==> config.mk <==
export PLATFORM = asap7
export DESIGN_NAME = risc_ctrl_seq_flat
export DESIGN_NICKNAME = d
export VERILOG_FILES = /design/src/rtl/risc_ctrl_seq_if.sv /design/src/rtl/risc_ctrl_seq.sv /design/src/flat_wrapper.sv
export SDC_FILE = /design/constraint.sdc
export NUM_CORES = 1
export LEC_CHECK = 0
export BUFFER_PORTS_ARGS = -buffer_cell BUFx2_ASAP7_75t_R
export CORE_ASPECT_RATIO = 1.2
export CORE_MARGIN = 1
export CORE_UTILIZATION = 35
export CORNER = BC
export CTS_CLUSTER_DIAMETER = 30
export DETAILED_ROUTE_END_ITERATION = 6
export GPL_TIMING_DRIVEN = 0
export SYNTH_ARGS = -nofsm -noshare
export SYNTH_HDL_FRONTEND = slang
export SYNTH_SLANG_ARGS = --single-unit
==> constraint.sdc <==
# times in ps, capacitances in fF
create_clock -name clk -period 650 [get_ports clk]
set_input_delay 162.5 -clock clk [delete_from_list [all_inputs] [get_ports clk]]
set_output_delay 162.5 -clock clk [all_outputs]
set_load 10 [all_outputs]
==> src/rtl/risc_ctrl_seq_if.sv <==
// -----------------------------------------------------------------------------
// risc_ctrl_seq_if
// Bundles the sequencer's instruction-fetch handshake and its datapath control
// into one interface.
//   master : the sequencer. Drives the fetch request/address, the PC, ALU and
//            register-file control, the halted flag and the retired count.
//            Receives the instruction word, the fetch valid and the ALU zero flag.
//   slave  : the instruction memory / datapath side (the opposite directions).
// Parameter AW : width of the PC and the fetch address.
// -----------------------------------------------------------------------------
interface risc_ctrl_seq_if #(
  parameter int AW = 16
);
  logic          imem_req;
  logic [AW-1:0] imem_addr;
  logic [15:0]   imem_rdata;
  logic          imem_valid;
  logic          alu_zero;
  logic [AW-1:0] pc_out;
  logic [2:0]    alu_op;
  logic [2:0]    rf_raddr1;
  logic [2:0]    rf_raddr2;
  logic [2:0]    rf_waddr;
  logic          rf_we;
  logic          halted;
  logic [31:0]   instr_count;

  modport master (
    output imem_req, imem_addr, pc_out, alu_op, rf_raddr1, rf_raddr2,
           rf_waddr, rf_we, halted, instr_count,
    input  imem_rdata, imem_valid, alu_zero
  );

  modport slave (
    input  imem_req, imem_addr, pc_out, alu_op, rf_raddr1, rf_raddr2,
           rf_waddr, rf_we, halted, instr_count,
    output imem_rdata, imem_valid, alu_zero
  );
endinterface

==> src/rtl/risc_ctrl_seq.sv <==
// -----------------------------------------------------------------------------
// risc_ctrl_seq
// Multi-cycle control sequencer: IDLE -> FETCH -> DECODE -> EXEC -> WB, looping
// back to FETCH, or parking in HALT. Fetches 16-bit instructions over a
// request/valid handshake that may insert wait states, then drives register
// file and ALU control for an external datapath. Supports ALU register ops,
// BEQ, JMP, HALT and NOPs.
//
// Ports:
//   clk    : clock, rising edge
//   rst_n  : asynchronous reset, active low
//   bus    : risc_ctrl_seq_if.master (fetch handshake, PC, ALU/RF control,
//            halted, instr_count)
// Parameters:
//   AW       : PC / fetch-address width (4..32)
//   RESET_PC : PC loaded on reset
// Optional feature:
//   RISC_CTRL_PERF_EN : when defined, instr_count counts WB cycles (HALT
//                       included); otherwise instr_count is tied to zero.
// -----------------------------------------------------------------------------
module risc_ctrl_seq #(
  parameter int            AW       = 16,
  parameter logic [AW-1:0] RESET_PC = {AW{1'b0}}
) (
  input  logic             clk,
  input  logic             rst_n,
  risc_ctrl_seq_if.master  bus
);

  localparam logic [3:0] OP_BEQ  = 4'd8;
  localparam logic [3:0] OP_JMP  = 4'd9;
  localparam logic [3:0] OP_HALT = 4'd10;
  localparam logic [2:0] ALU_SUB = 3'd1;

  typedef enum logic [2:0] {
    ST_IDLE   = 3'd0,
    ST_FETCH  = 3'd1,
    ST_DECODE = 3'd2,
    ST_EXEC   = 3'd3,
    ST_WB     = 3'd4,
    ST_HALT   = 3'd5
  } state_t;

  state_t        state_r;
  state_t        state_s;
  logic [15:0]   ir_r;
  logic          zero_r;
  logic [AW-1:0] pc_r;
  logic [AW-1:0] pc_next_s;
  logic [AW-1:0] imm6_s;
  logic [AW-1:0] imm12_s;
  logic [3:0]    opcode_s;
  logic          imem_req_r;
  logic [2:0]    alu_op_r;
  logic [2:0]    alu_op_s;
  logic          rf_we_r;
  logic          rf_we_s;
  logic          halted_r;
  logic [2:0]    raddr1_r;
  logic [2:0]    raddr2_r;
  logic [2:0]    waddr_r;

  assign opcode_s = ir_r[15:12];

  // Next-state logic of the instruction sequencing FSM.
  always_comb begin
    state_s = state_r;
    case (state_r)
      ST_IDLE:   state_s = ST_FETCH;
      ST_FETCH: begin
        if (bus.imem_valid) begin
          state_s = ST_DECODE;
        end else begin
          state_s = ST_FETCH;
        end
      end
      ST_DECODE: state_s = ST_EXEC;
      ST_EXEC:   state_s = ST_WB;
      ST_WB: begin
        if (opcode_s == OP_HALT) begin
          state_s = ST_HALT;
        end else begin
          state_s = ST_FETCH;
        end
      end
      ST_HALT:   state_s = ST_HALT;
      default:   state_s = ST_IDLE;
    endcase
  end

  // ALU op and RF write enable for the state being entered; they are
  // registered so the outputs come straight from flops.
  always_comb begin
    alu_op_s = 3'd0;
    rf_we_s  = 1'b0;
    if (state_s == ST_EXEC) begin
      if (opcode_s[3] == 1'b0) begin
        alu_op_s = opcode_s[2:0];
      end else if (opcode_s == OP_BEQ) begin
        alu_op_s = ALU_SUB;
      end else begin
        alu_op_s = 3'd0;
      end
    end else if (state_s == ST_WB) begin
      rf_we_s = (opcode_s[3] == 1'b0);
    end else begin
      alu_op_s = 3'd0;
      rf_we_s  = 1'b0;
    end
  end

  // PC update applied at the end of WB; the casts sign-extend imm6 and
  // zero-extend imm12 to AW bits, wrapping everything modulo 2^AW.
  always_comb begin
    imm6_s    = AW'($signed(ir_r[5:0]));
    imm12_s   = AW'(ir_r[11:0]);
    pc_next_s = pc_r + AW'(1'b1);
    if (opcode_s == OP_JMP) begin
      pc_next_s = imm12_s;
    end else if ((opcode_s == OP_BEQ) && zero_r) begin
      pc_next_s = pc_r + AW'(1'b1) + imm6_s;
    end else if (opcode_s == OP_HALT) begin
      pc_next_s = pc_r;
    end else begin
      pc_next_s = pc_r + AW'(1'b1);
    end
  end

  // State register and the state-decoded control outputs.
  always_ff @(posedge clk or negedge rst_n) begin
    if (!rst_n) begin
      state_r    <= ST_IDLE;
      imem_req_r <= 1'b0;
      halted_r   <= 1'b0;
      alu_op_r   <= 3'd0;
      rf_we_r    <= 1'b0;
    end else begin
      state_r    <= state_s;
      imem_req_r <= (state_s == ST_FETCH);
      halted_r   <= (state_s == ST_HALT);
      alu_op_r   <= alu_op_s;
      rf_we_r    <= rf_we_s;
    end
  end

  // Instruction register (accepting FETCH edge only) and the zero flag
  // captured at the end of EXEC.
  always_ff @(posedge clk or negedge rst_n) begin
    if (!rst_n) begin
      ir_r   <= 16'd0;
      zero_r <= 1'b0;
    end else begin
      if ((state_r == ST_FETCH) && bus.imem_valid) begin
        ir_r <= bus.imem_rdata;
      end
      if (state_r == ST_EXEC) begin
        zero_r <= bus.alu_zero;
      end
    end
  end

  // Register-file addresses: loaded leaving DECODE, cleared on entry to HALT.
  always_ff @(posedge clk or negedge rst_n) begin
    if (!rst_n) begin
      raddr1_r <= 3'd0;
      raddr2_r <= 3'd0;
      waddr_r  <= 3'd0;
    end else if (state_r == ST_DECODE) begin
      raddr1_r <= ir_r[8:6];
      raddr2_r <= ir_r[5:3];
      waddr_r  <= ir_r[11:9];
    end else if (state_s == ST_HALT) begin
      raddr1_r <= 3'd0;
      raddr2_r <= 3'd0;
      waddr_r  <= 3'd0;
    end
  end

  // Program counter, updated once per instruction at the end of WB.
  always_ff @(posedge clk or negedge rst_n) begin
    if (!rst_n) begin
      pc_r <= RESET_PC;
    end else if (state_r == ST_WB) begin
      pc_r <= pc_next_s;
    end
  end

`ifdef RISC_CTRL_PERF_EN
  logic [31:0] count_r;

  // Retired-instruction counter: one per WB cycle, wraps at 2^32.
  always_ff @(posedge clk or negedge rst_n) begin
    if (!rst_n) begin
      count_r <= 32'd0;
    end else if (state_r == ST_WB) begin
      count_r <= count_r + 32'd1;
    end
  end

  assign bus.instr_count = count_r;
`else
  assign bus.instr_count = 32'd0;
`endif

  assign bus.imem_req  = imem_req_r;
  assign bus.imem_addr = pc_r;
  assign bus.pc_out    = pc_r;
  assign bus.alu_op    = alu_op_r;
  assign bus.rf_raddr1 = raddr1_r;
  assign bus.rf_raddr2 = raddr2_r;
  assign bus.rf_waddr  = waddr_r;
  assign bus.rf_we     = rf_we_r;
  assign bus.halted    = halted_r;

endmodule

==> src/flat_wrapper.sv <==
// flat-port wrapper written by rule: the top's interface ports become plain ports
module risc_ctrl_seq_flat 
#(
  parameter int            AW       = 16,
  parameter logic [AW-1:0] RESET_PC = {AW{1'b0}}
)
  (clk, rst_n, bus_imem_req, bus_imem_addr, bus_pc_out, bus_alu_op, bus_rf_raddr1, bus_rf_raddr2, bus_rf_waddr, bus_rf_we, bus_halted, bus_instr_count, bus_imem_rdata, bus_imem_valid, bus_alu_zero);
  risc_ctrl_seq_if #(.AW(AW)) bus_i ();
  input  logic clk;
  input  logic rst_n;
  output wire logic [$bits(bus_i.imem_req)-1:0] bus_imem_req;
  output wire logic [$bits(bus_i.imem_addr)-1:0] bus_imem_addr;
  output wire logic [$bits(bus_i.pc_out)-1:0] bus_pc_out;
  output wire logic [$bits(bus_i.alu_op)-1:0] bus_alu_op;
  output wire logic [$bits(bus_i.rf_raddr1)-1:0] bus_rf_raddr1;
  output wire logic [$bits(bus_i.rf_raddr2)-1:0] bus_rf_raddr2;
  output wire logic [$bits(bus_i.rf_waddr)-1:0] bus_rf_waddr;
  output wire logic [$bits(bus_i.rf_we)-1:0] bus_rf_we;
  output wire logic [$bits(bus_i.halted)-1:0] bus_halted;
  output wire logic [$bits(bus_i.instr_count)-1:0] bus_instr_count;
  input wire logic [$bits(bus_i.imem_rdata)-1:0] bus_imem_rdata;
  input wire logic [$bits(bus_i.imem_valid)-1:0] bus_imem_valid;
  input wire logic [$bits(bus_i.alu_zero)-1:0] bus_alu_zero;
  assign bus_imem_req = bus_i.imem_req;
  assign bus_imem_addr = bus_i.imem_addr;
  assign bus_pc_out = bus_i.pc_out;
  assign bus_alu_op = bus_i.alu_op;
  assign bus_rf_raddr1 = bus_i.rf_raddr1;
  assign bus_rf_raddr2 = bus_i.rf_raddr2;
  assign bus_rf_waddr = bus_i.rf_waddr;
  assign bus_rf_we = bus_i.rf_we;
  assign bus_halted = bus_i.halted;
  assign bus_instr_count = bus_i.instr_count;
  assign bus_i.imem_rdata = bus_imem_rdata;
  assign bus_i.imem_valid = bus_imem_valid;
  assign bus_i.alu_zero = bus_alu_zero;
  risc_ctrl_seq #(.AW(AW), .RESET_PC(RESET_PC)) u_core (.clk(clk), .rst_n(rst_n), .bus(bus_i));
endmodule
==> results of run 1 <==
==> layer usage <==
metal	part of all wire, %	GRT usage [%]	vias up
M5	4.8	2.298	0
M1	-	-	1556
M2	37	14.59	2191
M6	0	0	0
M4	8.2	2.049	67
M3	50	14.56	268
M7	0	0	-
==> placed cells by master, fill, tap and decap left out, types with 3 or more instances in the layout <==
cell | synthesis | routed
BUFx2 | 63 | 129
INVx1 | 53 | 53
DFFASRHQNx1 | 51 | 51
TIEHIx1 | 1 | 51
AO21x1 | 33 | 33
TIELOx1 | 1 | 32
OR3x1 | 30 | 30
NOR2x1 | 27 | 27
XNOR2x2 | 19 | 19
OAI21x1 | 18 | 18
AND2x2 | 16 | 16
AND3x1 | 15 | 15
OA21x2 | 11 | 11
NAND2x1 | 10 | 10
AND4x1 | 8 | 8
OR2x2 | 7 | 7
XNOR2x1 | 6 | 6
OR4x1 | 5 | 5
AND5x1 | 5 | 5
BUFx4 | 0 | 5
BUFx6f | 4 | 4
MAJx2 | 4 | 4
OA211x2 | 4 | 4
XOR2x2 | 3 | 3
OR5x1 | 3 | 3
AO22x1 | 3 | 3
==> metrics by stage <==
stage               hold WS (ps)  total power [mW]  instances  setup WS, ps  utilization (%)
finish                     39.87            0.9232        673         302.0            44.29
global route               43.70            0.9539        673         294.3            44.29
CTS                        42.62            0.9256        673         305.1            44.29
detailed placement         41.96            0.8570        665         309.9            43.71
global placement           41.44            0.8525        665         310.2            43.71
floorplan                  39.84            0.7659        501         313.8                -
==> layout make-up <==
| class | instances | area share [%] |
|---|---|---|
| plain buffers | 67 | 7.864 |
| inverters | 53 | 3.522 |
| clock buffers | 6 | 1.041 |
| well taps | 98 | 4.342 |
| clock inverters | 2 | 0.2658 |
| repair buffers | 66 | 7.311 |
| tie cells | 83 | 5.516 |
| flip-flops and latches | 51 | 29.38 |
| multi-input cells | 247 | 40.76 |
==> final timing paths <==
| path | startpoint | end | slack (ps) | cells after the start |
|---|---|---|---|---|
| max | u_core.bus.imem_addr[1] | u_core.bus.imem_addr[11] | 302 | 14 |
| min | u_core.ir_r[10] | u_core.bus.rf_waddr[1] | 40 | 1 |
| max reg2reg | u_core.bus.imem_addr[1] | u_core.bus.imem_addr[11] | 302 | 14 |
| min reg2reg | u_core.ir_r[10] | u_core.bus.rf_waddr[1] | 40 | 1 |
| max in group asynchronous | rst_n | u_core.bus.imem_addr[12] | 466 | 1 |
| min in group asynchronous | rst_n | u_core.ir_r[14] | 149 | 1 |
==> cell families after synthesis <==
logic type,share of synthesized area (%)
AOI/OAI and AO/OA,17.04
xor gates and xnor gates,8.519
adders and majority gates,1.736
buffers and inverters,13.94
DFF,35.97
other,0.1628
and+or+nand+nor,22.63
==> critical path: stages (launching register included) <==
cell and delay, ps:
DFFASRHQNx1 41, BUFx2 22, XOR2x2 31, FAx1 25, FAx1 30, INVx1 12
MAJx2 23, MAJx2 24, OA21x2 15, OR3x1 21, BUFx6f 17, OR3x1 21
AO21x2 19, XNOR2x1 9, AO221x2 21
==> power groups by stage <==
stage / Clock [mW] / Combinational, mW / Sequential [mW]
2_1_floorplan: 0 / 0.547 / 0.218
3_3_place_gp: 0 / 0.627 / 0.225
3_5_place_dp: 0 / 0.631 / 0.226
4_1_cts: 0.0706 / 0.632 / 0.223
5_1_grt: 0.0743 / 0.653 / 0.227
6_report: 0.0693 / 0.631 / 0.223
==> state kept, by name (all words and copies together), names as in the netlist <==
name,count
u_core.bus.halted,1
u_core.ir_r,16
u_core.bus.rf_raddr2,3
u_core.state_r,3
u_core.bus.imem_addr,16
u_core.bus.rf_we,1
u_core.bus.imem_req,1
u_core.bus.rf_waddr,3
u_core.bus.alu_op,3
u_core.bus.rf_raddr1,3
u_core.zero_r,1
==> results.json, run 1 <==
{
  "run_status": "complete, no violations",
  "synth_area_leaders": "DFFASRHQNx1, BUFx2, XNOR2x2, AO21x1, OR3x1",
  "worstSetupEndpointType": "flip-flop",
  "hpwl_um": 919.4,
  "clock-sinks": 51,
  "synth.most_common_cell": "BUFx2",
  "syn_inst": 420,
  "fin_crit_ps": 348.0,
  "arrival_ps": 380,
  "yosys_warnings": 1,
  "slew_headroom_pct": 46.28,
  "rsz0062_at_grt": "no",
  "power_frac_clock_pct": 7.5,
  "m4WireLength_um": 98,
  "startpoint_type": "flip-flop",
  "path_max_fanout": 7,
  "coreArea_sq_um": 148.6,
  "fillCellCount": 816,
  "intPower_mw": 0.4521,
  "fin_nets": 596,
  "setup_tns_ps": 0,
  "yosysTopAreaCell": "DFFASRHQNx1",
  "wl_per_cell_um": 1.770,
  "yosys-top-cells-count": "BUFx2, INVx1, DFFASRHQNx1",
  "clk-insertion-delay-late_ps": 46,
  "portBuffers": 66,
  "firstDrtPassIters": 2,
  "drive_gt1_share_pct": 37.22,
  "grt_max_degree": 52,
  "setup_viol": 0,
  "fp-row-count": 49,
  "htree_levels": 2,
  "yosysTopAreaCellShare_pct": 35.97,
  "switching_share_pct": 51.02,
  "vdd_drop_max_uv": 5464,
  "syn_avg_cell_area_sq_um": 0.1280,
  "leakage_nw": 35.06,
  "cts_tree": "built",
  "combPwrFrac_pct": 68.4,
  "tightest_slew_ps": 171.9,
  "synth-seq-cells": 51,
  "vias": 4082,
  "power.density_nw_per_um2": 14030,
  "netSwitchingPower_mw": 0.4710,
  "viasPerCell": 6.065,
  "place_area_sq_um": 64.95,
  "numCtsBuffers": 5,
  "initial_core_util_pct": 36.17,
  "seqPwrFrac_pct": 24.1,
  "drcViolationCount": 0,
  "grt_pass1_vias": 3735,
  "synthFlopType": "DFFASRHQNx1",
  "worst-endpoint-required_ps": 682,
  "fmax_mhz": 2874,
  "cts_hold_buf": 0,
  "finalCritPeriodShare_pct": 53.54,
  "hp-class": "reg -> reg",
  "syn_area_sq_um": 53.74,
  "die_x_um": 13.31,
  "clk_path_buf_depth": 2,
  "hold_viol": 0,
  "ant_nets": 0,
  "maxCapViolCount": 0,
  "gr-usage-all-layers_pct": 6.891,
  "drt_wl_total_um": 1191,
  "seq_area_sq_um": 19.33,
  "multi_input_area_sq_um": 26.83,
  "post-cts-setup-buffers": 0,
  "diodes": 0,
  "fin_area_sq_um": 65.81,
  "dieArea_sq_um": 207.3,
  "fp.dieH_um": 15.57,
  "skew_ps": 4.348,
  "synth_cell_types": 38,
  "cts_resized": 0,
  "maxSlewViolCount": 0,
  "area_delta_synth_final_pct": 22.46,
  "wl_m3_um": 596,
  "wl_m2_um": 438,
  "top_level_ports": 99,
  "path_clk_slew_ps": 25,
  "async_flop_share_pct": 100.0,
  "ys_seq_area_share_pct": 35.97,
  "path_class": "reg -> reg",
  "grt-ovfl-total": 0,
  "grt_pass1_wl_um": 1878,
  "root_buffer": "BUFx4",
  "gp_congestion": 0.5677,
  "drt_iter0_markers": 87
}
Power figures use the tool's default switching activity.
==> inputs of run 2 (changes only) <==
Settings changed: ABC_AREA set to 1.
Clock period 650 ps to 310 ps, I/O delays scaled along.
==> run 2 against run 1 <==
Clock-buffer cell count did not move. Sequential power rose by 110%. Hold slack improved by 3.6 ps. First-iteration DRC count fell by 20%. Core utilization fell by 1.3 points. Global-route usage rose by 0.21 points. Critical path depth did not move. Via count rose by 12%. Critical path type unchanged.
==> results.json, run 2 <==
{
  "place_area_sq_um": 73.77,
  "async_flop_share_pct": 100.0,
  "clk_path_buf_depth": 2,
  "finalPower_mw": 2.342,
  "switching_share_pct": 54.71,
  "wl_m2_um": 484,
  "crit_slowest_cell": "DFFASRHQNx1",
  "final_common_cell": "BUFx2",
  "ys_seq_area_share_pct": 31.02,
  "area_delta_synth_final_pct": 19.95,
  "syn_avg_cell_area_sq_um": 0.1222,
  "power_frac_clock_pct": 5.4,
  "clock-sinks": 51,
  "coreArea_sq_um": 173.9,
  "path_class": "reg -> reg",
  "tightest_slew_ps": 199.3,
  "crit_family": "simple AND/OR/NAND/NOR gates",
  "combPwrFrac_pct": 75.0,
  "netSwitchingPower_mw": 1.281,
  "fillCellCount": 911,
  "seqPwrFrac_pct": 19.6,
  "viasPerCell": 5.901,
  "finalCritPeriodShare_pct": 96.20,
  "fin_area_sq_um": 74.77,
  "hp-class": "in -> reg",
  "arrival_ps": 329,
  "maxCapViolCount": 0,
  "gr-usage-all-layers_pct": 7.101,
  "mostFrequentLayoutCells": "BUFx2, INVx1, NAND2x1, DFFASRHQNx1, TIEHIx1",
  "grt_pass1_wl_um": 2167,
  "fin_cells": 774,
  "yosysTopAreaCell": "DFFASRHQNx1",
  "fmax_mhz": 3353,
  "htree_levels": 2,
  "firstDrtPassIters": 4,
  "hpwl_um": 1118,
  "path_clk_slew_ps": 23,
  "leakage_nw": 40.64,
  "startpoint_type": "flip-flop",
  "dpl.cell_count": 763,
  "hold_viol": 0,
  "skew_ps": 3.551,
  "path_buf_inv": 0,
  "setup_tns_ps": 0,
  "setup_viol": 0,
  "slew_headroom_pct": 37.73,
  "synth.most_common_cell": "INVx1",
  "ant_nets": 0,
  "power.density_nw_per_um2": 31330,
  "path_max_fanout": 6,
  "portBuffers": 66,
  "top_level_ports": 99,
  "grt_pass1_vias": 4461,
  "vias": 4567,
  "gp_congestion": 0.5798,
  "vdd_drop_max_uv": 5239,
  "synthFlopType": "DFFASRHQNx1",
  "drcViolationCount": 0,
  "path_cells": "NOR2x2 > NAND2x2 > NOR2x2 > NAND2x1 > NOR2x1 > NOR2x1 > XOR2x2 > NAND2x1 > NOR2x1 > NAND2x2 > NAND2x1 > NAND2x1 > AOI21x1 > OAI21x1",
  "drive_gt1_share_pct": 33.83,
  "intPower_mw": 1.061,
  "run_status": "complete, no violations",
  "syn_inst": 510,
  "yosysTopAreaCellShare_pct": 31.02,
  "wl_m3_um": 724,
  "initial_core_util_pct": 35.85,
  "worst-endpoint-required_ps": 341,
  "wl_per_cell_um": 1.735,
  "clk-insertion-delay-late_ps": 45,
  "yosys-top-cells-count": "INVx1, BUFx2, NAND2x1",
  "worstSetupEndpointType": "flip-flop",
  "drt_iter0_markers": 70,
  "m4WireLength_um": 83,
  "fin_nets": 689,
  "grt_max_degree": 52,
  "timing.final.ws_setup_ps": 11.78,
  "grt-ovfl-total": 0,
  "post-place-ws_ps": 9.991,
  "dieArea_sq_um": 235.7,
  "maxSlewViolCount": 0,
  "fp-row-count": 53,
  "slowest_delay_ps": 60,
  "synth_area_leaders": "DFFASRHQNx1, NAND2x1, BUFx2, XOR2x2, INVx1",
  "fp.dieH_um": 16.62,
  "drt_wl_total_um": 1343,
  "die_x_um": 14.18,
  "synth_cell_types": 36,
  "cts_tree": "built",
  "numCtsBuffers": 5,
  "crit_top_cell": "NAND2x1",
  "cts_hold_buf": 0,
  "root_buffer": "BUFx4",
  "synth-seq-cells": 51,
  "fin_crit_ps": 298.2,
  "syn_area_sq_um": 62.33,
  "yosys_warnings": 1,
  "diodes": 0
}
[run 2: changes by cell type after synthesis, moves of 8 or more]
cell,change
AND4x1,-8
AO22x1,+16
AOI21x1,+18
INVx1,+27
INVx2,+9
NAND2x1,+44
NAND2x2,+8
NOR2x1,+10
NOR2x2,+8
OA21x2,+11
OAI21x1,+12
OR3x1,-29
XNOR2x2,-19
XOR2x2,+20
[run 2: cell type report]
type                    instances  area [sq um]  area share, %
multi-input cells             305         34.16          45.69
flip-flops and latches         51         19.33          25.86
repair buffers                 69         5.074          6.786
plain buffers                  61         4.564          6.104
inverters                      91         4.184          5.597
tie cells                      83         3.630          4.856
well taps                     106         3.091          4.134
clock buffers                   6        0.5832         0.7800
clock inverters                 2        0.1458         0.1950
[run 2: power groups by stage]
| stage | Sequential [mW] | Clock (mW) | Combinational (mW) |
|---|---|---|---|
| floorplan | 0.458 | 0 | 1.53 |
| global placement | 0.467 | 0 | 1.73 |
| detailed placement | 0.469 | 0 | 1.75 |
| CTS | 0.461 | 0.130 | 1.75 |
| global route | 0.465 | 0.135 | 1.83 |
| finish | 0.458 | 0.127 | 1.76 |
[run 2: layer usage]
metal  vias to the layer above  part of all wire [%]  global-route usage (%)
M4                          67                   6.2                   1.461
M3                         224                    54                   16.02
M7                           -                     0                       0
M1                        1790                     -                       -
M5                           0                   3.7                   1.999
M2                        2486                    36                   14.70
M6                           0                     0                       0
[run 2: final timing paths]
path	start	to	slack, ps	depth (start not counted)
setup / recovery	u_core.bus.imem_addr[3]	u_core.bus.imem_addr[13]	12	14
hold / removal	bus_alu_zero	u_core.zero_r	43	2
setup reg to reg	u_core.bus.imem_addr[3]	u_core.bus.imem_addr[13]	12	14
hold reg to reg	u_core.bus.rf_raddr2[0]	u_core.bus.rf_raddr2[0]	46	2
max in group asynchronous	rst_n	u_core.state_r[0]	205	1
min in group asynchronous	rst_n	u_core.bus.imem_addr[3]	52	1
[run 2: cell families after synthesis]
family / synth area share, %
buffers and inverters: 14.04
xor gates and xnor gates: 7.041
and+or+nand+nor: 23.91
AOI/OAI and AO/OA: 22.99
DFF: 31.02
adders and majority gates: 0.8655
other: 0.1404
[run 2: what timing repair did]
action,4_1_cts,5_1_grt
resized for setup,0,0
endpoints found under the setup margin,0,2
hold endpoints to repair,0,0
setup buffers,0,3
[run 2: per-stage QoR]
stage          utilization, %  hold WS, ps
6_report                43.00        43.49
4_1_cts                 42.85        43.25
3_3_place_gp            42.43        46.53
2_1_floorplan               -        45.27
3_5_place_dp            42.43        46.19
5_1_grt                 43.00        43.16
[run 2: worst reg2reg max path, delay by kind of cell (launching register included)]
kind	cells	stage delay, ps
AOI/OAI and AO/OA	2	21
xor gates and xnor gates	1	27
DFF	1	60
and+or+nand+nor	11	176
==> inputs of run 3 (changes only) <==
Settings changed: CORE_ASPECT_RATIO 1.2 to 0.75.
==> run 3 against run 2 <==
Maximum frequency up 0.89%. Critical path depth is 1 higher. Largest cell class unchanged. Hold slack worse by 0.11 ps.
==> results.json, run 3 (synthesized netlist as in run 2, its figures left out) <==
{
  "hpwl_um": 1127,
  "reg2reg_slack_ps": 14,
  "portBuffers": 66,
  "worst-endpoint-required_ps": 343,
  "post-place-ws_ps": 13.88,
  "ff2ff_path_depth": 15,
  "hp-class": "in -> reg",
  "hold_viol": 0,
  "maxSlewViolCount": 0,
  "top_level_ports": 99,
  "place_area_sq_um": 73.13,
  "fin_cells": 752,
  "grt-ovfl-total": 0,
  "fin_crit_ps": 295.6,
  "seqPwrFrac_pct": 19.8,
  "netSwitchingPower_mw": 1.283,
  "wl_per_cell_um": 1.810,
  "path_clk_slew_ps": 24,
  "leakage_nw": 40.83,
  "area_delta_synth_final_pct": 18.99,
  "worstSetupEndpointType": "flip-flop",
  "startpoint_type": "flip-flop",
  "finalCritPeriodShare_pct": 95.35,
  "final_common_cell": "BUFx2",
  "slew_headroom_pct": 40.71,
  "clk-insertion-delay-late_ps": 45,
  "endpoint": "u_core.bus.imem_addr[12]",
  "cts_resized": 0,
  "run_status": "complete, no violations",
  "fin_nets": 689,
  "grt_pass1_vias": 4302,
  "reg2reg_to": "u_core.bus.imem_addr[12]",
  "mostFrequentLayoutCells": "BUFx2, INVx1, NAND2x1, DFFASRHQNx1, TIEHIx1",
  "power.density_nw_per_um2": 31520,
  "setup_viol": 0,
  "cts_hold_buf": 0,
  "grt_pass1_wl_um": 2135,
  "root_buffer": "BUFx4",
  "vdd_drop_max_uv": 7327,
  "tightest_slew_ps": 189.7,
  "path_max_fanout": 6,
  "switching_share_pct": 54.87,
  "skew_ps": 3.914,
  "fin_area_sq_um": 74.17,
  "fillCellCount": 919,
  "wl_m2_um": 584,
  "clock-sinks": 51,
  "timing.final.ws_setup_ps": 14.40,
  "fp.dieH_um": 13.56,
  "numCtsBuffers": 5,
  "rr_startpoint": "u_core.bus.imem_addr[1]",
  "highest_layer": "M5",
  "fmax_mhz": 3383,
  "vias": 4620,
  "rsz0062_at_grt": "no",
  "whs_path_depth": 2,
  "die_x_um": 17.41,
  "clk_path_buf_depth": 2,
  "arrival_ps": 329,
  "setup_tns_ps": 0,
  "firstDrtPassIters": 3,
  "viasPerCell": 6.144,
  "path_class": "reg -> reg",
  "startpoint": "u_core.bus.imem_addr[1]",
  "htree_levels": 2,
  "m4WireLength_um": 119,
  "gp_congestion": 0.5756,
  "combPwrFrac_pct": 74.4,
  "coreArea_sq_um": 173.9,
  "gr-usage-all-layers_pct": 7.111,
  "maxCapViolCount": 0,
  "intPower_mw": 1.055,
  "power_frac_clock_pct": 5.8,
  "drt_wl_total_um": 1361,
  "fp-row-count": 42,
  "diodes": 0,
  "initial_core_util_pct": 35.84,
  "drt_iter0_markers": 66,
  "wl_m3_um": 611,
  "dieArea_sq_um": 236.0,
  "drive_gt1_share_pct": 33.83,
  "drcViolationCount": 0,
  "cts_tree": "built",
  "grt_max_degree": 52,
  "dpl.cell_count": 741,
  "ant_nets": 0
}
## run 3: critical path, cell delays in order, from the launching register on
cell         delay [ps]
DFFASRHQNx1          54
NOR2x2               21
NAND2x2              24
BUFx3                19
INVx2                 5
NAND2x1              10
XOR2x2               36
NOR2x1               13
OAI21x1              11
INVx1                 9
OAI21x1              10
NOR2x1               16
OAI21x1              17
AND2x2               17
NOR2x1                9
OAI21x1               9
## run 3: how the worst min path moves through the flow
stage / from / to / slack, ps
2_1_floorplan: u_core.bus.imem_addr[15] / u_core.bus.imem_addr[15] / 45
3_5_place_dp: u_core.bus.rf_raddr2[2] / u_core.bus.rf_raddr2[2] / 47
5_1_grt: bus_imem_rdata[1] / u_core.ir_r[1] / 41
3_3_place_gp: u_core.bus.rf_waddr[2] / u_core.bus.rf_waddr[2] / 47
4_1_cts: bus_alu_zero / u_core.zero_r / 43
6_report: bus_alu_zero / u_core.zero_r / 43
## run 3: final cells by class
cell class	instances	area (sq um)	share of cell area (%)
Timing Repair Buffer	69	5.074	6.841
Tap cell	84	2.449	3.303
Buffer	61	4.564	6.153
Clock buffer	6	0.5832	0.7863
Inverter	91	4.184	5.642
Tie cell	83	3.630	4.895
Sequential cell	51	19.33	26.07
Multi-Input combinational cell	305	34.16	46.06
Clock inverter	2	0.1895	0.2556
## run 3: per-layer routing
layer,global-route usage (%),up-vias
M7,0,-
M6,0,0
M5,1.463,0
M4,2.300,56
M3,13.33,259
M2,17.62,2516
M1,-,1789
## run 3: timing repair
action                                  in CTS  in global routing
endpoints found under the setup margin       0                  2
endpoints found under the hold margin        0                  0
setup buffers                                0                  3
## run 3: through the flow
| step | utilization (%) | power (mW) | hold slack (ps) |
|---|---|---|---|
| finish | 42.65 | 2.338 | 43.39 |
| CTS | 42.50 | 2.345 | 43.06 |
| detailed placement | 42.05 | 2.213 | 46.66 |
| global placement | 42.05 | 2.199 | 46.73 |
| floorplan | - | 1.984 | 45.27 |
| global route | 42.65 | 2.429 | 41.44 |
## run 3: power by group through the flow
stage	combinational, mW	sequential (mW)	clock, mW
2_1_floorplan	1.53	0.458	0
3_5_place_dp	1.74	0.471	0
5_1_grt	1.82	0.470	0.144
4_1_cts	1.74	0.464	0.137
3_3_place_gp	1.73	0.469	0
6_report	1.74	0.463	0.135
